Note: the PDK is modified. The flow below ran on IHP SG13G2 with a modified .lib file, in which the cells' delays, pin capacitances and power were randomly rescaled. The results are therefore not those of the original IHP SG13G2. The other PDK files (.lef, .gds, wire RC) are unchanged.

**src/rtl/forth_pkg.sv**
```systemverilog
// forth_pkg: shared ASCII constants, emitter state encoding and digit-count helper.
package forth_pkg;
    localparam logic [7:0] CHAR_ZERO  = 8'h30;
    localparam logic [7:0] CHAR_MINUS = 8'h2D;
    localparam logic [7:0] CHAR_SPACE = 8'h20;

    typedef enum logic [2:0] {IDLE, CONVERT, SIGN, DIGIT, SPACE} emit_state_e;

    // Decimal digits needed for a width-bit unsigned value (1233/4096 ~ log10(2)).
    function automatic int digit_count(input int width);
        return ((width * 1233) >> 12) + 1;
    endfunction
endpackage

```
**src/rtl/num_emitter_if.sv**
```systemverilog
// num_emitter_if: value request and per-character handshake between CPU, emitter and UART.
interface num_emitter_if #(parameter int DATA = 32);
    logic [DATA-1:0] i_data;
    logic            i_valid;
    logic            i_next;
    logic            o_busy;
    logic [7:0]      o_char;
    logic            o_ready;
    modport master (output i_data, i_valid, i_next, input o_busy, o_char, o_ready);
    modport slave  (input i_data, i_valid, i_next, output o_busy, o_char, o_ready);
endinterface

```
**src/rtl/num_emitter_bin_to_bcd.sv**
```systemverilog
// bin_to_bcd: sequential double-dabble converter, one bit per enabled cycle.
module bin_to_bcd
    import forth_pkg::*;
#(
    parameter int DATA   = 32,
    parameter int DIGITS = digit_count(DATA)
) (
    input  logic                  i_clk,
    input  logic                  i_rst,
    input  logic                  i_start,
    input  logic                  i_en,
    input  logic [DATA-1:0]       i_value,
    output logic                  o_done,
    output logic [4*DIGITS-1:0]   o_bcd
);
    localparam int CW = $clog2(DATA + 1);

    logic [DATA-1:0]     sh_q;
    logic [4*DIGITS-1:0] bcd_q, adj;
    logic [CW-1:0]       cnt_q;

    always_comb begin
        adj = bcd_q;
        for (int k = 0; k < DIGITS; k++)
            adj[4*k +: 4] = bcd_q[4*k +: 4] >= 4'd5 ? bcd_q[4*k +: 4] + 4'd3 : bcd_q[4*k +: 4];
    end

    // o_bcd already reflects the step taken this cycle, so the last step's result is visible with o_done.
    assign o_done = i_en && cnt_q == CW'(1);
    assign o_bcd  = (i_en && cnt_q != '0) ? ((adj << 1) | (4*DIGITS)'(sh_q[DATA-1])) : bcd_q;

    always_ff @(posedge i_clk) begin
        if (i_rst) begin
            sh_q  <= '0;
            bcd_q <= '0;
            cnt_q <= '0;
        end else if (i_en) begin
            if (i_start) begin
                sh_q  <= i_value;
                bcd_q <= '0;
                cnt_q <= CW'(DATA);
            end else if (cnt_q != '0) begin
                sh_q  <= sh_q << 1;
                bcd_q <= o_bcd;
                cnt_q <= cnt_q - CW'(1);
            end
        end
    end
endmodule

```
**src/rtl/num_emitter.sv**
```systemverilog
// num_emitter: prints a value as decimal ASCII, MS digit first, then a space.
// NUM_EMITTER_SIGNED_EN treats the input as two's complement and adds a leading '-'.
module num_emitter
    import forth_pkg::*;
#(
    parameter int DATA = 32
) (
    input  logic         i_clk,
    input  logic         i_rst,
    input  logic         i_en,
    num_emitter_if.slave bus
);
    localparam int DIGITS = digit_count(DATA);
    localparam int IW     = $clog2(DIGITS);

    emit_state_e         state, state_d;
    logic [IW-1:0]       idx, idx_d, msd;
    logic                start, done, consume;
    logic [DATA-1:0]     mag;
    logic [4*DIGITS-1:0] bcd;
    logic [3:0]          dig;
`ifdef NUM_EMITTER_SIGNED_EN
    logic                neg, neg_d;
    // Unsigned negate keeps the most negative value exact.
    assign mag = bus.i_data[DATA-1] ? -bus.i_data : bus.i_data;
`else
    assign mag = bus.i_data;
`endif

    bin_to_bcd #(.DATA(DATA), .DIGITS(DIGITS)) u_bcd (
        .i_clk   (i_clk),
        .i_rst   (i_rst),
        .i_start (start),
        .i_en    (i_en),
        .i_value (mag),
        .o_done  (done),
        .o_bcd   (bcd)
    );

    assign dig         = bcd[4*idx +: 4];
    assign consume     = bus.o_ready && bus.i_next;
    assign bus.o_busy  = state != IDLE;
    assign bus.o_ready = state == SIGN || state == DIGIT || state == SPACE;
    assign bus.o_char  = state == SIGN  ? CHAR_MINUS :
                         state == DIGIT ? (CHAR_ZERO | {4'h0, dig}) :
                         state == SPACE ? CHAR_SPACE : 8'h00;

    always_comb begin
        msd = '0;
        for (int k = 1; k < DIGITS; k++)
            if (bcd[4*k +: 4] != 4'd0) msd = IW'(k);
    end

    always_comb begin
        state_d = state;
        idx_d   = idx;
        start   = 1'b0;
`ifdef NUM_EMITTER_SIGNED_EN
        neg_d   = neg;
`endif
        case (state)
            IDLE: if (bus.i_valid) begin
                start   = 1'b1;
                state_d = CONVERT;
`ifdef NUM_EMITTER_SIGNED_EN
                neg_d   = bus.i_data[DATA-1];
`endif
            end
            CONVERT: if (done) begin
                idx_d   = msd;
`ifdef NUM_EMITTER_SIGNED_EN
                state_d = neg ? SIGN : DIGIT;
`else
                state_d = DIGIT;
`endif
            end
`ifdef NUM_EMITTER_SIGNED_EN
            SIGN: if (consume) state_d = DIGIT;
`endif
            DIGIT: if (consume) begin
                if (idx == '0) state_d = SPACE;
                else idx_d = idx - IW'(1);
            end
            SPACE: if (consume) state_d = IDLE;
            default: state_d = IDLE;
        endcase
    end

    always_ff @(posedge i_clk) begin
        if (i_rst) begin
            state <= IDLE;
            idx   <= '0;
`ifdef NUM_EMITTER_SIGNED_EN
            neg   <= 1'b0;
`endif
        end else if (i_en) begin
            state <= state_d;
            idx   <= idx_d;
`ifdef NUM_EMITTER_SIGNED_EN
            neg   <= neg_d;
`endif
        end
    end
endmodule

```
**src/flat_wrapper.sv**
```systemverilog
// flat-port wrapper written by rule: the top's interface ports become plain ports
module num_emitter_flat import forth_pkg::*;
#(
    parameter int DATA = 32
)
  (i_clk, i_rst, i_en, bus_i_data, bus_i_valid, bus_i_next, bus_o_busy, bus_o_char, bus_o_ready);
  num_emitter_if #(.DATA(DATA)) bus_i ();
  input  logic i_clk;
  input  logic i_rst;
  input  logic i_en;
  input wire logic [$bits(bus_i.i_data)-1:0] bus_i_data;
  input wire logic [$bits(bus_i.i_valid)-1:0] bus_i_valid;
  input wire logic [$bits(bus_i.i_next)-1:0] bus_i_next;
  output wire logic [$bits(bus_i.o_busy)-1:0] bus_o_busy;
  output wire logic [$bits(bus_i.o_char)-1:0] bus_o_char;
  output wire logic [$bits(bus_i.o_ready)-1:0] bus_o_ready;
  assign bus_i.i_data = bus_i_data;
  assign bus_i.i_valid = bus_i_valid;
  assign bus_i.i_next = bus_i_next;
  assign bus_o_busy = bus_i.o_busy;
  assign bus_o_char = bus_i.o_char;
  assign bus_o_ready = bus_i.o_ready;
  num_emitter #(.DATA(DATA)) u_core (.i_clk(i_clk), .i_rst(i_rst), .i_en(i_en), .bus(bus_i));
endmodule
```
**config.mk**
```make
export PLATFORM = ihp-sg13g2
export DESIGN_NAME = num_emitter_flat
export DESIGN_NICKNAME = d
export VERILOG_FILES = /design/src/rtl/forth_pkg.sv /design/src/rtl/num_emitter_if.sv /design/src/rtl/num_emitter_bin_to_bcd.sv /design/src/rtl/num_emitter.sv /design/src/flat_wrapper.sv
export SDC_FILE = /design/constraint.sdc
export NUM_CORES = 1
export LEC_CHECK = 0
export CAP_MARGIN = 10
export CORE_MARGIN = 22
export CORE_UTILIZATION = 30
export DETAILED_ROUTE_END_ITERATION = 10
export DONT_BUFFER_PORTS = 1
export LIB_FILES = /design/modified/sg13g2_stdcell_typ_1p20V_25C.lib
export SYNTH_ARGS = -nofsm -noshare
export SYNTH_HDL_FRONTEND = slang
export SYNTH_SLANG_ARGS = --single-unit
export TNS_END_PERCENT = 5
```
**constraint.sdc**
```tcl
create_clock -name i_clk -period 4.55 [get_ports i_clk]
set_input_delay 1.1375 -clock i_clk [delete_from_list [all_inputs] [get_ports i_clk]]
set_output_delay 1.1375 -clock i_clk [all_outputs]
set_load 0.005 [all_outputs]
```
**ihp-sg13g2_excerpts/config.mk**
```make
# From ihp-sg13g2/config.mk (excerpt)
# The design's config.mk overrides what is set with ?=.
export DONT_USE_CELLS += \
sg13g2_lgcp_1 \
sg13g2_sighold \
sg13g2_slgcp_1 \
sg13g2_dfrbp_2
export IO_PLACER_V ?= Metal2
export IO_PLACER_H ?= Metal3
export MIN_ROUTING_LAYER    ?= Metal2
export MAX_ROUTING_LAYER    ?= Metal5
```
**ihp-sg13g2_excerpts/tech.lef**
```lef
# From ihp-sg13g2/lef/sg13g2_tech.lef (excerpt)
LAYER Metal2
  TYPE ROUTING ;
  DIRECTION VERTICAL ;
  PITCH 0.48 ;
  WIDTH 0.20 ;
END Metal2
LAYER Metal3
  TYPE ROUTING ;
  DIRECTION HORIZONTAL ;
  PITCH 0.42 ;
  WIDTH 0.20 ;
END Metal3
LAYER Metal4
  TYPE ROUTING ;
  DIRECTION VERTICAL ;
  PITCH 0.48 ;
  WIDTH 0.20 ;
END Metal4
LAYER Metal5
  TYPE ROUTING ;
  DIRECTION HORIZONTAL ;
  PITCH 0.42 ;
  WIDTH 0.20 ;
END Metal5
# From ihp-sg13g2/lef/sg13g2_stdcell.lef (excerpt)
SITE CoreSite
  CLASS CORE ;
  SIZE 0.48 BY 3.78 ;
END CoreSite
```
**ihp-sg13g2_excerpts/setRC.tcl**
```tcl
# From ihp-sg13g2/setRC.tcl (excerpt)
# kohm/um and pF/um, for estimates until the routed wires are extracted.
set_layer_rc -layer Metal2 -resistance 2.53519E-03 -capacitance 1.69121E-04
set_layer_rc -layer Metal3 -resistance 1.54329E-03 -capacitance 1.82832E-04
set_layer_rc -layer Metal4 -resistance 6.31424E-04 -capacitance 1.66454E-04
set_layer_rc -layer Metal5 -resistance 6.84051E-04 -capacitance 8.57431E-05
set_wire_rc -signal -resistance 2.07259E-03 -capacitance 1.73072E-04
set_wire_rc -clock -resistance 2.48603E-03 -capacitance 1.44812E-04
```
**ihp-sg13g2_excerpts/modified/cells.lib**
```liberty
/* Modified .lib (not the original IHP SG13G2 values) */
/* An excerpt, not the whole library; the values are the modified ones that the flow read. It holds,
   for a selection of cell families, the type with the most total area after synthesis of the first
   run. Some cells of the worst setup path after synthesis of the first run are included. Delay
   tables are given for some arcs of that path, cut to the rows and columns near its slews and
   loads. Of an arc's conditions, only those that set its delay on the path are kept. The other
   tables are samples, cut to their first index points. Other cells, attributes and tables are
   omitted. */
/* /design/modified/sg13g2_stdcell_typ_1p20V_25C.lib (modified) */
library (sg13g2_stdcell_typ_1p20V_25C) {
  delay_model : table_lookup;
  capacitive_load_unit (1,pf);
  leakage_power_unit : "1pW";
  time_unit : "1ns";
  voltage_unit : "1V";
  nom_voltage : 1.2;
  power_lut_template (POWER_7x7ds1) {
    variable_1 : input_transition_time;
    variable_2 : total_output_net_capacitance;
  }
  lu_table_template (TIMING_DELAY_7x7ds1) {
    variable_1 : input_net_transition;
    variable_2 : total_output_net_capacitance;
  }
  power_lut_template (passive_POWER_7x1ds1) {
    variable_1 : input_transition_time;
  }
  cell (sg13g2_a21oi_1) {
    area : 9.072;
    cell_leakage_power : 90.4368;
    pin (Y) {
      direction : "output";
      function : "!((A1*A2)+B1)";
      internal_power () {
        related_pin : "B1";
        rise_power (POWER_7x7ds1) {
          index_1 ("0.0186, 0.0966");
          index_2 ("0.001, 0.0234");
          values ( \
            "0.00176382, 0.00211574", \
            "0.00171707, 0.00192001" \
          );
        }
      }
    }
    pin (A1) {
      direction : "input";
      capacitance : 0.0029235;
      rise_capacitance : 0.00289634;
      fall_capacitance : 0.00295066;
    }
    pin (A2) {
      direction : "input";
      capacitance : 0.00295801;
      rise_capacitance : 0.00300295;
      fall_capacitance : 0.00291307;
    }
    pin (B1) {
      direction : "input";
      capacitance : 0.00279194;
      rise_capacitance : 0.00286034;
      fall_capacitance : 0.00272356;
    }
  }
  cell (sg13g2_a21oi_2) {
    area : 14.5152;
    pin (Y) {
      direction : "output";
      function : "!((A1*A2)+B1)";
      timing () {
        related_pin : "B1";
        timing_sense : negative_unate;
        timing_type : combinational;
        when : "(A1 * !A2)";
        cell_rise (TIMING_DELAY_7x7ds1) {
          index_1 ("0.0186, 0.0966");
          index_2 ("0.001, 0.0468, 0.078");
          values ( \
            "0.0369833, 0.163022, 0.246313", \
            "0.06077, 0.195439, 0.278945" \
          );
        }
      }
    }
    pin (A1) {
      direction : "input";
      capacitance : 0.00563865;
      rise_capacitance : 0.00558537;
      fall_capacitance : 0.00569192;
    }
    pin (A2) {
      direction : "input";
      capacitance : 0.00589787;
      rise_capacitance : 0.00598622;
      fall_capacitance : 0.00580952;
    }
    pin (B1) {
      direction : "input";
      capacitance : 0.00547091;
      rise_capacitance : 0.0056082;
      fall_capacitance : 0.0053336;
    }
  }
  cell (sg13g2_a221oi_1) {
    area : 14.5152;
    pin (Y) {
      direction : "output";
      function : "!((A1*A2)+(B1*B2)+C1)";
      timing () {
        related_pin : "C1";
        timing_sense : negative_unate;
        timing_type : combinational;
        when : "(!A1 * !A2 * B1 * !B2)";
        cell_rise (TIMING_DELAY_7x7ds1) {
          index_1 ("0.0186, 0.0966, 0.174");
          index_2 ("0.001, 0.0234, 0.039");
          values ( \
            "0.0559686, 0.209654, 0.314361", \
            "0.0820947, 0.239366, 0.344531", \
            "0.100549, 0.268867, 0.373926" \
          );
        }
      }
    }
    pin (A1) {
      direction : "input";
      capacitance : 0.00287755;
      rise_capacitance : 0.00285301;
      fall_capacitance : 0.00290209;
    }
    pin (A2) {
      direction : "input";
      capacitance : 0.0029124;
      rise_capacitance : 0.00295924;
      fall_capacitance : 0.00286556;
    }
    pin (B1) {
      direction : "input";
      capacitance : 0.00283679;
      rise_capacitance : 0.00282872;
      fall_capacitance : 0.00284486;
    }
    pin (B2) {
      direction : "input";
      capacitance : 0.00292997;
      rise_capacitance : 0.00299269;
      fall_capacitance : 0.00286726;
    }
    pin (C1) {
      direction : "input";
      capacitance : 0.00277022;
      rise_capacitance : 0.00284537;
      fall_capacitance : 0.00269508;
    }
  }
  cell (sg13g2_and2_1) {
    area : 9.072;
    cell_leakage_power : 75.6855;
    pin (X) {
      direction : "output";
      function : "(A*B)";
      timing () {
        related_pin : "A";
        timing_sense : positive_unate;
        timing_type : combinational;
        cell_rise (TIMING_DELAY_7x7ds1) {
          index_1 ("0.0186, 0.0966");
          index_2 ("0.001, 0.0234");
          values ( \
            "0.0497231, 0.101311", \
            "0.0738654, 0.126184" \
          );
        }
      }
    }
    pin (A) {
      direction : "input";
      capacitance : 0.00348331;
      rise_capacitance : 0.00348579;
      fall_capacitance : 0.00348081;
    }
    pin (B) {
      direction : "input";
      capacitance : 0.00347448;
      rise_capacitance : 0.00354762;
      fall_capacitance : 0.00340135;
    }
  }
  cell (sg13g2_buf_1) {
    area : 7.2576;
    cell_leakage_power : 97.079;
    pin (X) {
      direction : "output";
      function : "A";
      timing () {
        related_pin : "A";
        timing_sense : positive_unate;
        timing_type : combinational;
        cell_rise (TIMING_DELAY_7x7ds1) {
          index_1 ("0.0186, 0.0966, 0.174");
          index_2 ("0.0234, 0.039, 0.0648");
          values ( \
            "0.0980178, 0.135057, 0.196196", \
            "0.126844, 0.163944, 0.224986", \
            "0.145162, 0.182192, 0.243337" \
          );
        }
      }
    }
    pin (A) {
      direction : "input";
      capacitance : 0.00255763;
      rise_capacitance : 0.00259078;
      fall_capacitance : 0.00252448;
    }
  }
  cell (sg13g2_dfrbpq_1) {
    area : 48.9888;
    cell_leakage_power : 367.572;
    pin (Q) {
      direction : "output";
      function : "IQ";
      timing () {
        related_pin : "CLK";
        timing_sense : non_unate;
        timing_type : rising_edge;
        cell_rise (TIMING_DELAY_7x7ds1) {
          index_1 ("0.0186, 0.0966, 0.174");
          index_2 ("0.001, 0.0234");
          values ( \
            "0.101603, 0.144011", \
            "0.126024, 0.168806", \
            "0.142709, 0.185413" \
          );
        }
      }
    }
    pin (CLK) {
      direction : "input";
      capacitance : 0.00315744;
      rise_capacitance : 0.00338506;
      fall_capacitance : 0.00289187;
      internal_power () {
        rise_power (passive_POWER_7x1ds1) {
          index_1 ("0.0186, 0.0966, 0.174");
          values ( \
            "0.00684902, 0.00660951, 0.00662588" \
          );
        }
      }
    }
    pin (D) {
      direction : "input";
      capacitance : 0.00161837;
      rise_capacitance : 0.00160686;
      fall_capacitance : 0.00162988;
    }
    pin (RESET_B) {
      direction : "input";
      capacitance : 0.00579879;
      rise_capacitance : 0.00581011;
      fall_capacitance : 0.00578935;
    }
    ff (IQ,IQN) {
      clear : "RESET_B'";
      clocked_on : "CLK";
      next_state : "D";
    }
  }
  cell (sg13g2_inv_1) {
    area : 5.4432;
    cell_leakage_power : 34.6518;
    pin (Y) {
      direction : "output";
      function : "!(A)";
      timing () {
        related_pin : "A";
        timing_sense : negative_unate;
        timing_type : combinational;
        cell_fall (TIMING_DELAY_7x7ds1) {
          index_1 ("0.0966, 0.174");
          index_2 ("0.001, 0.0234");
          values ( \
            "0.0246042, 0.073067", \
            "0.0312522, 0.0941749" \
          );
        }
      }
    }
    pin (A) {
      direction : "input";
      capacitance : 0.0031542;
      rise_capacitance : 0.00321112;
      fall_capacitance : 0.00309728;
    }
  }
  cell (sg13g2_mux2_1) {
    area : 18.144;
    cell_leakage_power : 157.657;
    pin (X) {
      direction : "output";
      function : "(!S*A0)+(S*A1)";
      timing () {
        related_pin : "A0";
        timing_sense : positive_unate;
        timing_type : combinational;
        cell_rise (TIMING_DELAY_7x7ds1) {
          index_1 ("0.0186, 0.0966");
          index_2 ("0.001, 0.0234, 0.039");
          values ( \
            "0.0653205, 0.123709, 0.160411", \
            "0.0946831, 0.153347, 0.190128" \
          );
        }
      }
    }
    pin (A0) {
      direction : "input";
      capacitance : 0.0035313;
      rise_capacitance : 0.00358522;
      fall_capacitance : 0.00347736;
    }
    pin (A1) {
      direction : "input";
      capacitance : 0.00366345;
      rise_capacitance : 0.00371716;
      fall_capacitance : 0.00360975;
    }
    pin (S) {
      direction : "input";
      capacitance : 0.00641389;
      rise_capacitance : 0.00647267;
      fall_capacitance : 0.00635512;
    }
  }
  cell (sg13g2_nand2_1) {
    area : 7.2576;
    cell_leakage_power : 63.3716;
    pin (Y) {
      direction : "output";
      function : "!(A*B)";
      internal_power () {
        related_pin : "B";
        rise_power (POWER_7x7ds1) {
          index_1 ("0.0186, 0.0966");
          index_2 ("0.001, 0.0234, 0.039");
          values ( \
            "0.0020716, 0.00222829, 0.00220208", \
            "0.00190959, 0.00208372, 0.00208924" \
          );
        }
      }
    }
    pin (A) {
      direction : "input";
      capacitance : 0.00303023;
      rise_capacitance : 0.00307402;
      fall_capacitance : 0.00298643;
    }
    pin (B) {
      direction : "input";
      capacitance : 0.00312703;
      rise_capacitance : 0.00325083;
      fall_capacitance : 0.00300321;
    }
  }
  cell (sg13g2_nand2b_1) {
    area : 9.072;
    pin (Y) {
      direction : "output";
      function : "!(!A_N*B)";
      timing () {
        related_pin : "B";
        timing_sense : negative_unate;
        timing_type : combinational;
        cell_fall (TIMING_DELAY_7x7ds1) {
          index_1 ("0.0186, 0.0966");
          index_2 ("0.001, 0.0234");
          values ( \
            "0.0257417, 0.0901041", \
            "0.041595, 0.114217" \
          );
        }
      }
    }
    pin (A_N) {
      direction : "input";
      capacitance : 0.00235429;
      rise_capacitance : 0.00238571;
      fall_capacitance : 0.00232287;
    }
    pin (B) {
      direction : "input";
      capacitance : 0.00317664;
      rise_capacitance : 0.0033009;
      fall_capacitance : 0.00305239;
    }
  }
  cell (sg13g2_nand4_1) {
    area : 10.8864;
    pin (Y) {
      direction : "output";
      function : "!(A*B*C*D)";
      timing () {
        related_pin : "D";
        timing_sense : negative_unate;
        timing_type : combinational;
        cell_fall (TIMING_DELAY_7x7ds1) {
          index_1 ("0.0966, 0.174, 0.3294");
          index_2 ("0.001, 0.0234");
          values ( \
            "0.0739799, 0.19719", \
            "0.08602, 0.213136", \
            "0.103693, 0.24073" \
          );
        }
      }
    }
    pin (A) {
      direction : "input";
      capacitance : 0.00301458;
      rise_capacitance : 0.00304759;
      fall_capacitance : 0.00298156;
    }
    pin (B) {
      direction : "input";
      capacitance : 0.00316086;
      rise_capacitance : 0.00326233;
      fall_capacitance : 0.00305937;
    }
    pin (C) {
      direction : "input";
      capacitance : 0.00318052;
      rise_capacitance : 0.00329534;
      fall_capacitance : 0.00306571;
    }
    pin (D) {
      direction : "input";
      capacitance : 0.00314931;
      rise_capacitance : 0.00327733;
      fall_capacitance : 0.00302129;
    }
  }
  cell (sg13g2_nor2_1) {
    area : 7.2576;
    cell_leakage_power : 70.485;
    pin (Y) {
      direction : "output";
      function : "!(A+B)";
      timing () {
        related_pin : "A";
        timing_sense : negative_unate;
        timing_type : combinational;
        cell_rise (TIMING_DELAY_7x7ds1) {
          index_1 ("0.0186, 0.0966, 0.174");
          index_2 ("0.001, 0.0234, 0.039");
          values ( \
            "0.0411089, 0.169459, 0.257442", \
            "0.0642984, 0.199959, 0.288239", \
            "0.0768986, 0.226572, 0.315977" \
          );
        }
      }
    }
    pin (A) {
      direction : "input";
      capacitance : 0.00398329;
      rise_capacitance : 0.00394596;
      fall_capacitance : 0.00402063;
    }
    pin (B) {
      direction : "input";
      capacitance : 0.00382397;
      rise_capacitance : 0.00392053;
      fall_capacitance : 0.0037274;
    }
  }
  cell (sg13g2_o21ai_1) {
    area : 9.072;
    cell_leakage_power : 121.574;
    pin (Y) {
      direction : "output";
      function : "!((A1+A2)*B1)";
      timing () {
        related_pin : "A2";
        timing_sense : negative_unate;
        timing_type : combinational;
        cell_fall (TIMING_DELAY_7x7ds1) {
          index_1 ("0.0186, 0.0966, 0.174");
          index_2 ("0.001, 0.0234");
          values ( \
            "0.0239867, 0.0815405", \
            "0.038165, 0.102932", \
            "0.0459155, 0.120568" \
          );
        }
      }
    }
    pin (A1) {
      direction : "input";
      capacitance : 0.00377614;
      rise_capacitance : 0.00387988;
      fall_capacitance : 0.00367239;
    }
    pin (A2) {
      direction : "input";
      capacitance : 0.00374147;
      rise_capacitance : 0.00395084;
      fall_capacitance : 0.0035321;
    }
    pin (B1) {
      direction : "input";
      capacitance : 0.00359479;
      rise_capacitance : 0.00369557;
      fall_capacitance : 0.003494;
    }
  }
  cell (sg13g2_or2_1) {
    area : 9.072;
    cell_leakage_power : 85.0223;
    pin (X) {
      direction : "output";
      function : "(A+B)";
      timing () {
        related_pin : "A";
        timing_sense : positive_unate;
        timing_type : combinational;
        cell_rise (TIMING_DELAY_7x7ds1) {
          index_1 ("0.0186, 0.0966, 0.174");
          index_2 ("0.001, 0.0234");
          values ( \
            "0.0518574, 0.112554", \
            "0.086048, 0.147226", \
            "0.108097, 0.170075" \
          );
        }
      }
    }
    pin (A) {
      direction : "input";
      capacitance : 0.00325875;
      rise_capacitance : 0.00324628;
      fall_capacitance : 0.00327121;
    }
    pin (B) {
      direction : "input";
      capacitance : 0.0030322;
      rise_capacitance : 0.00310063;
      fall_capacitance : 0.00296376;
    }
  }
  cell (sg13g2_tiehi) {
    area : 7.2576;
    cell_leakage_power : 40.0656;
    pin (L_HI) {
      direction : "output";
      function : "1";
    }
  }
  cell (sg13g2_xnor2_1) {
    area : 14.5152;
    cell_leakage_power : 112.965;
    pin (Y) {
      direction : "output";
      function : "!(A^B)";
      timing () {
        related_pin : "A";
        timing_sense : non_unate;
        timing_type : combinational;
        cell_rise (TIMING_DELAY_7x7ds1) {
          index_1 ("0.0186, 0.0966");
          index_2 ("0.001, 0.0234");
          values ( \
            "0.0380773, 0.13049", \
            "0.0573565, 0.153008" \
          );
        }
      }
    }
    pin (A) {
      direction : "input";
      capacitance : 0.0075332;
      rise_capacitance : 0.00757767;
      fall_capacitance : 0.00748872;
    }
    pin (B) {
      direction : "input";
      capacitance : 0.00681834;
      rise_capacitance : 0.00684688;
      fall_capacitance : 0.00678979;
    }
  }
}
```
The following results are with the modified .lib, not the original.
Word-level counts from Yosys, hierarchy flattened. Index checks and enable logic that the tools add are counted.

$add $sub $neg: 12. Reductions and logical operators: 23. Magnitude comparators: 10. Eq/ne operators: 11. Multiplexer cells: 41. Shift-type cells: 1. Bitwise gates (word level): 1.

Operator list (count): $mux 40 (3); $mux 4 (20); $mux 32 (2); $ge 4x3->1 const B (10); $or 40x1->40 (1); $shiftx 40x7->4 (1); $add 4x2->4 const B (9); $reduce_bool 4->1 (9); $mux 3 (6); $mux 6 (3); $mux 8 (2); $pmux 3 s4 (1); $pmux 4 s2 (1); $eq 3x2->1 const B (2); $eq 6x1->1 const B (1); $ne 2x1->1 const B (3); $ne 2x2->1 const B (3); $reduce_and 6->1 (1); $reduce_bool 6->1 (1); $sub 6x1->6 const B (1); $reduce_and 5->1 (1); $logic_not 4->1 (1); $reduce_bool 2->1 (2); $sub 4x1->4 const B (1); other kinds (9) (14).

Input port bits: 37. Logic and storage cells: 104. Register bits after elaboration: 85. Output and inout bits: 10.

Depth between registers and ports, before layout. Gate-level depths: netlist of the first run.

Word-level depth: 16. Mapped depth: 11. Mapped depth without buffers: 7.

Hierarchy. From an unflattened synthesis of the first run, not the netlist that was laid out.

Cell total of the unflattened synthesis: 753. Area, all modules: 11117.2 µm².

By module, submodules not included: bin_to_bcd (cells each 617, times used 1, seq. area each 3821.1 µm², area an instance 9292.1 µm²); num_emitter (cells each 136, times used 1, seq. area each 342.9 µm², area an instance 1825.2 µm²).

Worst setup path after synthesis of the first run. No wires, ideal clock.

Path type: input-to-output. Start: in i_en. End: out bus_o_char[3]. Slack: 1.442 ns. Data required time: 3.413 ns. Arrival time: 1.970 ns. Buffers on the path: 3. Cell stages on the path: 10. Cell sequence: buf_1 -> inv_1 -> a21oi_2 -> buf_4 -> buf_4 -> nand2b_1 -> a221oi_1 -> nand4_1 -> a221oi_1 -> o21ai_1.

Word-level cells in the longest chain between the ends: 5.

Ends and longest elaborated chain: start, declared (line flat_wrapper.sv:10) `input logic i_en;`; $logic_and 1x1->1 (line num_emitter_bin_to_bcd.sv:30) `assign o_bcd = (i_en && cnt_q != '0) ? ((adj << 1) | (4*DIGITS)'(sh_q[DATA-1])) : bcd_q;`; $mux 40 (line num_emitter_bin_to_bcd.sv:30); $shiftx 40x7->4 (line num_emitter.sv:40) `assign dig = bcd[4*idx +: 4];`; $mux 8 (line num_emitter.sv:45) `state == DIGIT ? (CHAR_ZERO | {4'h0, dig}) :`; $mux 8 (line num_emitter.sv:44) `assign bus.o_char = state == SIGN ? CHAR_MINUS :`; end, declared (line flat_wrapper.sv:15) `output wire logic [$bits(bus_i.o_char)-1:0] bus_o_char;`.

No other way between the ends.

Worst setup path after layout of the first run. Same ends and word-level chain as after synthesis.

Cells and area after synthesis of the first run, for the excerpt's cell types.
Cells by type: dfrbpq_1 (count 85, area 4164.0 µm²); a21oi_1 (count 104, area 943.5 µm²); nand2_1 (count 128, area 929.0 µm²); nor2_1 (count 116, area 841.9 µm²); o21ai_1 (count 67, area 607.8 µm²); buf_1 (count 70, area 508.0 µm²); mux2_1 (count 10, area 181.4 µm²); a221oi_1 (count 12, area 174.2 µm²); and2_1 (count 17, area 154.2 µm²); nand2b_1 (count 16, area 145.2 µm²); xnor2_1 (count 9, area 130.6 µm²); nand4_1 (count 10, area 108.9 µm²); inv_1 (count 19, area 103.4 µm²); or2_1 (count 7, area 63.5 µm²); a21oi_2 (count 2, area 29.0 µm²); tiehi (count 1, area 7.3 µm²); types not in the excerpt (16) (count 147, area 1672.5 µm²); total (count 820, area 10764.5 µm²).

Cell delays on the worst setup path before layout of the first run. No wires, ideal clock.

Path type: input-to-output. Arrival at the input port: 1.1375 ns.

Arcs: buf_1 (arc A to X, transitions rise to rise, slew at the input 0.0000 ns, fanout 9, load capacitance 0.0280 pF, arc delay 0.1021 ns); inv_1 (arc A to Y, transitions rise to fall, slew at the input 0.1038 ns, fanout 5, load capacitance 0.0173 pF, arc delay 0.0616 ns); a21oi_2 (arc B1 to Y, transitions fall to rise, slew at the input 0.0454 ns, fanout 3, load capacitance 0.0152 pF, arc delay 0.0852 ns); buf_4 (arc A to X, transitions rise to rise, slew at the input 0.0842 ns, fanout 10, load capacitance 0.0336 pF, arc delay 0.1129 ns); buf_4 (arc A to X, transitions rise to rise, slew at the input 0.0443 ns, fanout 10, load capacitance 0.0441 pF, arc delay 0.1020 ns); nand2b_1 (arc B to Y, transitions rise to fall, slew at the input 0.0516 ns, fanout 1, load capacitance 0.0028 pF, arc delay 0.0380 ns); a221oi_1 (arc B1 to Y, transitions fall to rise, slew at the input 0.0238 ns, fanout 1, load capacitance 0.0033 pF, arc delay 0.1082 ns); nand4_1 (arc D to Y, transitions rise to fall, slew at the input 0.1018 ns, fanout 1, load capacitance 0.0027 pF, arc delay 0.0841 ns); a221oi_1 (arc C1 to Y, transitions fall to rise, slew at the input 0.0510 ns, fanout 1, load capacitance 0.0040 pF, arc delay 0.0873 ns); o21ai_1 (arc A2 to Y, transitions rise to fall, slew at the input 0.1095 ns, fanout 1, load capacitance 0.0050 pF, arc delay 0.0513 ns).

Arrival time: 1.9702 ns. Data required time: 3.4125 ns. Slack: 1.4423 ns.

The following results are with the modified .lib, not the original.
==> summary.md, run 1 <==
| Metric | Value |
|---|---|
| Power share of the sequential group | `0.418` |
| Worst Hold Endpoint | `u_core.u_bcd.sh_q[0]` |
| Unrepaired setup endpoints after global routing | `no` |
| DRT Metal2 WL | `10.81 mm` |
| Top_reg_cell synth | `dfrbpq_1` |
| Yosys top cell area share | `0.3868` |
| Die X-Extent | `233.4 um` |
| 1st-pass router iterations | `4` |
| Antenna Cells | `0` |
| Tap Count | `0` |
| Area leader, netlist | `dfrbpq_1` |
| Fraction of layout cells with a size suffix above 1 | `0.02318` |
| Cell area after synthesis | `approximately 11000 um2` |
| Top-count cell post-synth | `nand2_1` |
| WS Path Type | `in2out` |
| Top cells by count, synth | `nand2_1 (128), nor2_1 (116), a21oi_1 (104)` |
| Metal3 WL | `10.33 mm` |
| Final GP Congestion | `about 0.52` |
| R2r setup slk | `2.75 ns` |
| Period minus WS final | `3.344 ns` |
| CP Max Fanout | `18` |
| Combinational share of power | `0.129` |
| DRT antenna net count | `0` |
| GR Util Metal4 | `0.001047` |
| Latest clock arrival within the worst-skew pair | `about 0.26 ns` |
| IO buf count | `0` |
| Clock-pin slew on the worst setup and hold paths | `approximately 0.02 ns` |
| Net Sw Frac | `0.2771` |
| Core footprint | `35030 um2` |
| CTS root buffer | `buf_8` |
| Final Power | `between 1500 and 2000 uW` |
| Largest net degree at the start of global routing | `83` |
| Worst r2r src | `u_core.u_bcd.cnt_q[2]` |
| Resize count post-CTS | `0` |
| Slew headroom | `0.8158` |
| Pint | `1140 uW` |
| First-pass GRT wire length | `roughly 34 mm` |
| Row cnt | `between 40 and 50` |
| Fin. max-slew vios | `0` |
| Worst reg2reg endpoint | `u_core.u_bcd.sh_q[22]` |
| Hold Violations, Final | `0` |
| Critical path launch point type | `input pin` |
| Worst EP arrival | `roughly 2.2 ns` |
| H-Tree Depth | `4` |
| Setup TNS | `0 ns` |
| Metal2 Usage GRT | `0.1264` |
| Vias per cell | `6.199` |
| Final WL | `~22 mm` |
| Post-synthesis register bit count | `85` |
| Layout area overhead | `10.75%` |
| Hold path start | `u_core.u_bcd.sh_q[0]` |
| Status | `complete, but fails checks` |
| Metal4 WL | `657 um` |
| Total GRT Usage | `0.05371` |
| Die area | `54500 um2` |
| Post-Syn Instances | `just over 800` |
| Final worst slack | `1.206 ns` |
| Maximum VDD drop | `4.272 mV` |
| Via count | `about 5600` |
| Min-Delay Path Class | `reg2reg` |
| Failing checks | `fanout limit` |
| Grt total ovfl | `0` |
| Final Net Count | `between 900 and 1000` |
| Worst Skew | `0.006415 ns` |
| Sequential element share of the synthesized area | `0.3868` |
| Initial Util | `0.3074` |
| Area contributors post-synth | `dfrbpq_1 (39%), a21oi_1 (8.8%), nand2_1 (8.6%), nor2_1 (7.8%), a22oi_1 (5.8%)` |
| Mean area per synthesized cell | `13.13 um2` |
| Hold WS | `roughly 0.2 ns` |
| TritonCTS buffer count | `17` |
| Worst Path Required | `3.41 ns` |
| Initial DRC count | `approximately 350` |
| Max frequency | `299.0 MHz` |
| Dpl hpwl | `between 15 and 20 mm` |
| Mean routed wirelength per cell | `between 20 and 25 um` |
| R2R depth | `11` |
| Worst-Margin Slew | `0.4619 ns` |
| Post-CTS Hold Fix Bufs | `0` |
| Vias in the first global route | `approximately 5500` |
| Power Density | `around 130 nW/um2` |
| CTS tree | `done` |
| # setup viols final | `0` |
| Crit end category | `primary output` |
| Pleak | `a little over 1 uW` |
| Ys Warns | `1` |
| Die height | `approximately 230 um` |
| IO Pins | `47` |
| Worst hold stages | `2` |
| Final Cycle Share | `0.7350` |
| Placed insts | `between 800 and 900` |
| Final Non-Filler Cells | `906` |
| CTS Sinks | `85` |
| Number of max-cap violations | `0` |
| Post-Place Setup Slack | `approximately 1.2 ns` |
| Most used routing layer | `Metal2` |
| DR DRC count | `0` |
| Metal3 GRT Util | `0.09096` |
| CTS max path bufs | `2` |
| Sw Pwr | `around 440 uW` |
| Number of distinct library cells after synthesis | `32` |
| Initial antenna violation count | `0` |
| Clock share of power | `0.452` |
| Setup bufs post-CTS | `0` |
| Pins over their fanout limit | `1` |
-- logic make-up (layout without fill, tap and decap cells) --
family | Yosys count | in the layout | share of synthesized area
AOI/OAI and AO/OA | 253 | 253 | 0.2332
xor gates and xnor gates | 9 | 9 | 0.01214
buffers and inverters | 106 | 107 | 0.07501
DFF | 85 | 85 | 0.3868
muxes | 13 | 13 | 0.02747
other | 2 | 87 | 0.001348
and+or+nand+nor | 352 | 352 | 0.2640
-- registers in the layout, summed over array words and instances, names as in the netlist --
register / cells
u_core.u_bcd.bcd_q: 40
u_core.u_bcd.sh_q: 32
u_core.idx: 4
u_core.u_bcd.cnt_q: 6
u_core.state: 3
-- critical path, stage by stage --
cell and delay, ns:
inv_1 0.04, a21oi_2 0.09, buf_1 0.15, buf_1 0.15, buf_1 0.15, nand3_1 0.09, a21o_1 0.13, nand3_1 0.03
a221oi_1 0.11, o21ai_1 0.12
-- power groups by stage --
| stage | clock network [uW] | logic (uW) | registers, uW |
|---|---|---|---|
| 2_1_floorplan | 0 | 170 | 662 |
| 3_3_place_gp | 0 | 197 | 665 |
| 3_5_place_dp | 0 | 200 | 666 |
| 4_1_cts | 734 | 201 | 660 |
| 5_1_grt | 765 | 229 | 663 |
| 6_report | 714 | 204 | 660 |
-- how the worst max path moves through the flow --
stage | startpoint | to | slack, ns | cells after the start
2_1_floorplan | i_en | bus_o_char[3] | 1.44 | 10
3_3_place_gp | i_en | bus_o_char[3] | 1.24 | 10
3_5_place_dp | i_en | bus_o_char[3] | 1.21 | 10
4_1_cts | i_en | bus_o_char[3] | 1.20 | 10
5_1_grt | i_en | bus_o_char[3] | 1.12 | 10
6_report | i_en | bus_o_char[3] | 1.21 | 10
-- cell usage in the layout, fill, tap and decap left out, drive strengths merged, types with 2 or more instances in the layout --
cell type  instances
a21o              10
a21oi            106
a221oi            12
a22oi             58
and2              17
and3               6
buf               77
dfrbpq            85
inv               30
mux2              10
mux4               3
nand2            128
nand2b            16
nand3             23
nand3b             2
nand4             10
nor2             116
nor2b             10
nor3               9
nor4               5
o21ai             67
or2                7
or3                2
tiehi             85
tielo              2
xnor2              9
-- cell type report --
class / instances / area, um2
Clock buffer: 17 / 749.3
Clock inverter: 11 / 59.88
Fill cell: 2360 / 23100
Inverter: 19 / 103.4
Multi-Input combinational cell: 627 / 5781
Sequential cell: 85 / 4164
Tie cell: 87 / 631.4
Timing Repair Buffer: 60 / 435.5
-- per-layer routing --
metal	part of all wire	vias up
Metal2	0.49	2543
Metal4	0.030	3
Metal3	0.47	114
Metal1	-	2956
Metal5	0.0022	-
-- metrics by stage --
stage          utilization  cell area (um2)
2_1_floorplan            -            11380
3_3_place_gp        0.3173            11120
3_5_place_dp        0.3173            11120
4_1_cts             0.3404            11920
5_1_grt             0.3404            11920
6_report            0.3404            11920
(Power assumes the default switching activity.)
==> run 2, diff against run 1 <==
- clock period: 4.55 -> 3 ns (I/O delays scaled with it)
The following results are with the modified .lib, not the original.
==> run 2 against run 1 <==
Power rose by 52%. Cell area rose by 0.14%. The run still ends with fanout limit unresolved. Clock power is 51% higher. Largest cell class unchanged. Highest routed layer is now Metal4. Clock skew up 0.0054 ns. Hold slack improved by 0.0010 ns. Combinational power is 54% higher. Global-route usage grew 0.11 points.
==> summary.md, run 2 (synthesis results as in run 1) <==
| Metric | Value |
|---|---|
| Via count | `5663 (+0.84%)` |
| Worst-Margin Slew | `0.4841 ns (+0.02219 ns)` |
| IO buf count | `0 (unchanged)` |
| Vias per cell | `6.237 (+0.61%)` |
| Resize count post-CTS | `0 (unchanged)` |
| Mean routed wirelength per cell | `24.06 um (-0.22%)` |
| Final WL | `21.85 mm (about the same)` |
| Largest stage delay on the critical path | `0.23 ns (+0.08 ns)` |
| Largest net degree at the start of global routing | `83 (unchanged)` |
| Post-Place Setup Slack | `0.4944 ns (-0.7132 ns)` |
| CTS max path bufs | `2 (unchanged)` |
| Worst hold stages | `2 (unchanged)` |
| Worst reg2reg endpoint | `u_core.u_bcd.sh_q[28]` |
| Critical path launch point type | `input pin` |
| CP Max Fanout | `18 (unchanged)` |
| Final worst slack | `0.5019 ns (-0.7039 ns)` |
| Clock-pin slew on the worst setup and hold paths | `0.02 ns (about the same)` |
| Worst r2r src | `u_core.u_bcd.cnt_q[2]` |
| Post-Route Utilization | `0.3409 (+0.0004660)` |
| Crit end category | `primary output` |
| Die area | `54500 um2 (unchanged)` |
| Tap Count | `0 (unchanged)` |
| Combinational share of power | `0.131 (+0.002)` |
| Unrepaired setup endpoints after global routing | `no` |
| CP bufs+invs | `4 (unchanged)` |
| Latest clock arrival within the worst-skew pair | `0.27 ns (about the same)` |
| Sw Pwr | `666.8 uW (+52%)` |
| Power Density | `200.9 nW/um2 (+52%)` |
| DRT antenna net count | `0 (unchanged)` |
| CP top delay family | `compound AO/OA/AOI/OAI gates` |
| Core footprint | `35030 um2 (unchanged)` |
| 1st-pass router iterations | `4 (unchanged)` |
| Final Net Count | `936 (+0.21%)` |
| WS Path Type | `in2out` |
| Status | `complete, but fails checks` |
| Max reg flops | `40 (unchanged)` |
| Filler cell count | `2356 (-0.17%)` |
| Die height | `233.4 um (unchanged)` |
| Clock share of power | `0.452 (about the same)` |
| Layout area overhead | `10.90%` |
| Total GRT Usage | `0.05482 (+0.001115)` |
| CP Launch Point | `i_en` |
| TritonCTS buffer count | `17 (unchanged)` |
| Hold Violations, Final | `0 (unchanged)` |
| Pint | `1731 uW (+52%)` |
| # setup viols final | `0 (unchanged)` |
| Critical Path Slowest Stage Cell | `a221oi_1` |
| Worst EP arrival | `1.75 ns (-0.46 ns)` |
| Pleak | `1.033 uW (+0.29%)` |
| Max frequency | `around 400 MHz` |
| Final Cycle Share | `0.8327` |
| Row cnt | `49 (unchanged)` |
| Initial antenna violation count | `0 (unchanged)` |
| Vias in the first global route | `5722 (+3.5%)` |
| Min-Delay Path Class | `reg2reg` |
| Hold path start | `u_core.u_bcd.sh_q[0]` |
| Dpl hpwl | `16.43 mm (+0.83%)` |
| Power share of the sequential group | `0.417 (about the same)` |
| Fin. max-slew vios | `0 (unchanged)` |
| Largest registers | `u_core.u_bcd.bcd_q: 40 flops, u_core.u_bcd.sh_q: 32 flops, u_core.u_bcd.cnt_q: 6 flops` |
| CTS tree | `done` |
| Worst Path Required | `2.25 ns (-1.16 ns)` |
| Worst Skew | `0.01183 ns (+0.005417 ns)` |
| Failing checks | `fanout limit` |
| Net Sw Frac | `0.2780 (+0.0008495)` |
| Pins over their fanout limit | `1 (unchanged)` |
| Initial Util | `0.3074 (unchanged)` |
| Final GP Congestion | `0.5319 (+2.3%)` |
| CTS root buffer | `buf_8` |
| Initial DRC count | `437 (+23%)` |
| Maximum VDD drop | `6.707 mV (+57%)` |
| Grt total ovfl | `0 (unchanged)` |
| Biggest register | `u_core.u_bcd.bcd_q` |
| Die X-Extent | `233.4 um (unchanged)` |
| Fraction of layout cells with a size suffix above 1 | `0.02423 (+0.001050)` |
| R2r setup slk | `1.34 ns (-1.41 ns)` |
| Slew headroom | `0.8069 (-0.008852)` |
| R2R depth | `11 (unchanged)` |
| Number of max-cap violations | `0 (unchanged)` |
| Antenna Cells | `0 (unchanged)` |
| Setup bufs post-CTS | `0 (unchanged)` |
| First-pass GRT wire length | `35.36 mm (+2.6%)` |
| Commonest non-fill, non-tap cell in the layout | `nand2_1` |
| Worst Hold Endpoint | `u_core.u_bcd.sh_q[0]` |
| Commonest cells after routing, fill and taps aside | `nand2_1 (128), nor2_1 (116), a21oi_1 (104), dfrbpq_1 (85), tiehi (85)` |
| Post-CTS Hold Fix Bufs | `0 (unchanged)` |
| Critical path, cell by cell | `inv_1, a21oi_2, buf_2, buf_1, buf_1, nand3_1, a21o_1, nand3_1, a221oi_1, o21ai_1` |
| DR DRC count | `0 (unchanged)` |
| IO Pins | `47 (unchanged)` |
| CTS Sinks | `85 (unchanged)` |
| Period minus WS final | `approximately 2.5 ns` |
| H-Tree Depth | `4 (unchanged)` |
| Setup TNS | `0 ns (unchanged)` |
## run 2: changes by cell type in the layout (fill, tap and decap cells not counted), sizes merged
cell  change
buf       +2
## run 2: worst max-delay path by stage
stage                     depth (start not counted)  slack (ns)            end
final                                            10        0.50  bus_o_char[3]
after global routing                             10        0.39  bus_o_char[3]
after CTS                                        10        0.49  bus_o_char[3]
after detailed placement                         10        0.49  bus_o_char[3]
after global placement                           10        0.51  bus_o_char[3]
after floorplan                                  10        0.67  bus_o_char[3]
## run 2: area by class of cell
type / count / area (um2) / area share
clock buffer: 17 / 749.3 / 0.06276
clock inverter: 11 / 59.88 / 0.005014
inverter: 19 / 103.4 / 0.008661
multi-input combinational: 627 / 5781 / 0.4841
sequential: 85 / 4164 / 0.3487
tie: 87 / 631.4 / 0.05288
timing repair buffer: 62 / 451.8 / 0.03784
## run 2: layer usage
| layer | global-route usage | wire [um] | part of all wire |
|---|---|---|---|
| Metal2 | 0.1270 | 10510 | 0.48 |
| Metal4 | 0.001127 | 864 | 0.040 |
| Metal3 | 0.09441 | 10480 | 0.48 |
| Metal5 | 0 | 0 | 0 |
## run 2: stage by stage
step / total power (uW) / hold WS (ns) / cells / area, um2
6_report: 2399 / 0.1999 / 908 / 11940
3_5_place_dp: 1319 / 0.1943 / 880 / 11130
5_1_grt: 2516 / 0.2159 / 908 / 11940
2_1_floorplan: 1262 / 0.1856 / 905 / 11380
3_3_place_gp: 1315 / 0.1924 / 880 / 11130
4_1_cts: 2428 / 0.1979 / 908 / 11940
## run 2: power by group through the flow
stage	sequential, uW	clock (uW)	combinational [uW]
global placement	1010	0	306
finish	1000	1080	314
CTS	1000	1120	311
detailed placement	1010	0	310
floorplan	1000	0	259
global route	1000	1160	354
## run 2: worst min-delay path: stages, from the launching register on
cell and delay (ns):
dfrbpq_1 0.11, nand2_1 0.02, a21oi_1 0.04
==> run 3, diff against run 2 <==
- clock period: 3 -> 2.46 ns (I/O delays scaled with it)
The following results are with the modified .lib, not the original.
==> run 3 against run 2 <==
The flow still finishes with violations (fanout limit). Die area did not move. Sequential cell count did not move. Sequential power is 22% higher. Critical path type unchanged. Highest routed layer unchanged.
==> summary.md, run 3 (synthesis results as in run 1) <==
| Metric | Value |
|---|---|
| IO buf count | `0 (unchanged)` |
| Clock share of power | `0.449 (-0.003)` |
| 1st-pass router iterations | `5 (+1)` |
| Post-Route Utilization | `0.3418 (+0.0009330)` |
| Final Cycle Share | `0.9011` |
| Final worst slack | `0.2432 ns (-0.2586 ns)` |
| Via count | `5740 (+1.4%)` |
| Worst reg2reg endpoint | `u_core.idx[0]` |
| Worst EP arrival | `1.60 ns (-0.15 ns)` |
| CTS root buffer | `buf_8` |
| Maximum VDD drop | `19.08 mV (+180%)` |
| CP Max Fanout | `18 (unchanged)` |
| Biggest register | `u_core.u_bcd.bcd_q` |
| Number of max-cap violations | `0 (unchanged)` |
| Total GRT Usage | `0.05484 (about the same)` |
| Setup TNS | `0 ns (unchanged)` |
| Row cnt | `49 (unchanged)` |
| Commonest non-fill, non-tap cell in the layout | `nand2_1` |
| Period minus WS final | `2.217 ns` |
| CTS max path bufs | `2 (unchanged)` |
| Initial DRC count | `304 (-30%)` |
| Initial Util | `0.3074 (unchanged)` |
| Unrepaired setup endpoints after global routing | `no` |
| Net Sw Frac | `0.2770 (-0.001004)` |
| IO Pins | `47 (unchanged)` |
| Vias in the first global route | `5646 (-1.3%)` |
| Die area | `54500 um2 (unchanged)` |
| Resize count post-CTS | `0 (unchanged)` |
| # setup viols final | `0 (unchanged)` |
| Hold path start | `u_core.u_bcd.sh_q[0]` |
| Die height | `233.4 um (unchanged)` |
| Largest registers | `u_core.u_bcd.bcd_q: 40 flops, u_core.u_bcd.sh_q: 32 flops, u_core.u_bcd.cnt_q: 6 flops` |
| Largest net degree at the start of global routing | `83 (unchanged)` |
| Max reg flops | `40 (unchanged)` |
| Sw Pwr | `811.6 uW (+22%)` |
| Layout area overhead | `11.21%` |
| Hold WS | `0.1985 ns (-0.001365 ns)` |
| H-Tree Depth | `4 (unchanged)` |
| Final Non-Filler Cells | `910 (+0.22%)` |
| Failing checks | `fanout limit` |
| DR DRC count | `0 (unchanged)` |
| Core footprint | `35030 um2 (unchanged)` |
| Filler cell count | `2371 (+0.64%)` |
| Dpl hpwl | `16.82 mm (+2.4%)` |
| First-pass GRT wire length | `35.50 mm (+0.41%)` |
| Critical path launch point type | `input pin` |
| Tap Count | `0 (unchanged)` |
| DRT antenna net count | `0 (unchanged)` |
| Mean routed wirelength per cell | `24.50 um (+1.8%)` |
| Worst Path Required | `1.85 ns (-0.40 ns)` |
| Min-Delay Path Class | `reg2reg` |
| Hold Violations, Final | `0 (unchanged)` |
| Worst r2r src | `u_core.u_bcd.cnt_q[2]` |
| Setup bufs post-CTS | `0 (unchanged)` |
| CTS Sinks | `85 (unchanged)` |
| CTS tree | `done` |
| Worst hold stages | `2 (unchanged)` |
| R2R depth | `10 (-1)` |
| Fraction of layout cells with a size suffix above 1 | `0.02637 (+0.002145)` |
| Power share of the sequential group | `0.417 (about the same)` |
| Initial antenna violation count | `0 (unchanged)` |
| Clock-pin slew on the worst setup and hold paths | `0.02 ns (about the same)` |
| Latest clock arrival within the worst-skew pair | `0.26 ns (about the same)` |
| Crit end category | `primary output` |
| Worst Skew | `0.005660 ns (-0.006172 ns)` |
| Power Density | `244.7 nW/um2 (+22%)` |
| Final GP Congestion | `0.5174 (-2.7%)` |
| WS Path Type | `in2out` |
| Final Net Count | `938 (+0.21%)` |
| Slew headroom | `0.8276 (+0.02071)` |
| Vias per cell | `6.308 (+1.1%)` |
| Post-Place Setup Slack | `0.2099 ns (-0.2845 ns)` |
| Placed insts | `879 (-0.11%)` |
| Worst Hold Endpoint | `u_core.u_bcd.sh_q[0]` |
| TritonCTS buffer count | `17 (unchanged)` |
| Worst-Margin Slew | `0.4322 ns (-0.05194 ns)` |
| Final WL | `22.30 mm (+2.1%)` |
| Pins over their fanout limit | `1 (unchanged)` |
| Status | `complete, but fails checks` |
| Commonest cells after routing, fill and taps aside | `nand2_1 (128), nor2_1 (116), a21oi_1 (104), dfrbpq_1 (85), tiehi (85)` |
| Antenna Cells | `0 (unchanged)` |
| Die X-Extent | `233.4 um (unchanged)` |
| Max frequency | `about 450 MHz` |
| R2r setup slk | `0.95 ns (-0.39 ns)` |
| Fin. max-slew vios | `0 (unchanged)` |
| Pleak | `1.029 uW (-0.41%)` |
| Pint | `2118 uW (+22%)` |
| Grt total ovfl | `0 (unchanged)` |
| Combinational share of power | `0.134 (+0.003)` |
| Post-CTS Hold Fix Bufs | `0 (unchanged)` |
-- run 3: layout make-up --
type / instances / area, um2 / share of cell area
Inverter: 19 / 103.4 / 0.008638
Timing Repair Buffer: 64 / 484.4 / 0.04046
Sequential cell: 85 / 4164 / 0.3478
Clock buffer: 17 / 749.3 / 0.06259
Clock inverter: 11 / 59.88 / 0.005001
Multi-Input combinational cell: 627 / 5781 / 0.4828
Tie cell: 87 / 631.4 / 0.05274
-- run 3: per-layer routing --
metal   track usage  routed length, um  vias up
Metal1            -                  -     2969
Metal2       0.1288              10890     2611
Metal3      0.09259              10510      160
Metal4     0.001691                901        0
Metal5            0                  0        -
-- run 3: worst max path at each step --
stage	start	endpoint	depth (start not counted)
after floorplan	i_en	bus_o_char[3]	10
after global placement	i_en	bus_o_char[3]	9
after detailed placement	i_en	bus_o_char[3]	9
after CTS	u_core.u_bcd.cnt_q[2]	bus_o_char[1]	10
after global routing	u_core.u_bcd.cnt_q[2]	bus_o_char[1]	11
final	i_en	bus_o_char[3]	9
-- run 3: worst max-delay path: stages --
cell	delay, ns
inv_1	0.04
a21oi_2	0.15
buf_1	0.18
buf_1	0.17
nand3_1	0.09
a21o_1	0.12
nand3_1	0.03
a221oi_1	0.09
o21ai_1	0.12
-- run 3: power groups by stage --
stage                     Combinational [uW]  Clock, uW  Sequential, uW
after floorplan                          315          0            1220
after CTS                                384       1350            1220
after global placement                   377          0            1230
final                                    394       1320            1220
after detailed placement                 382          0            1230
after global routing                     441       1400            1220
-- run 3: through the flow --
stage / total power [uW] / cell area [um2]
floorplan: 1539 / 11380
global placement: 1606 / 11140
detailed placement: 1612 / 11140
CTS: 2956 / 11950
global route: 3070 / 11970
finish: 2930 / 11970
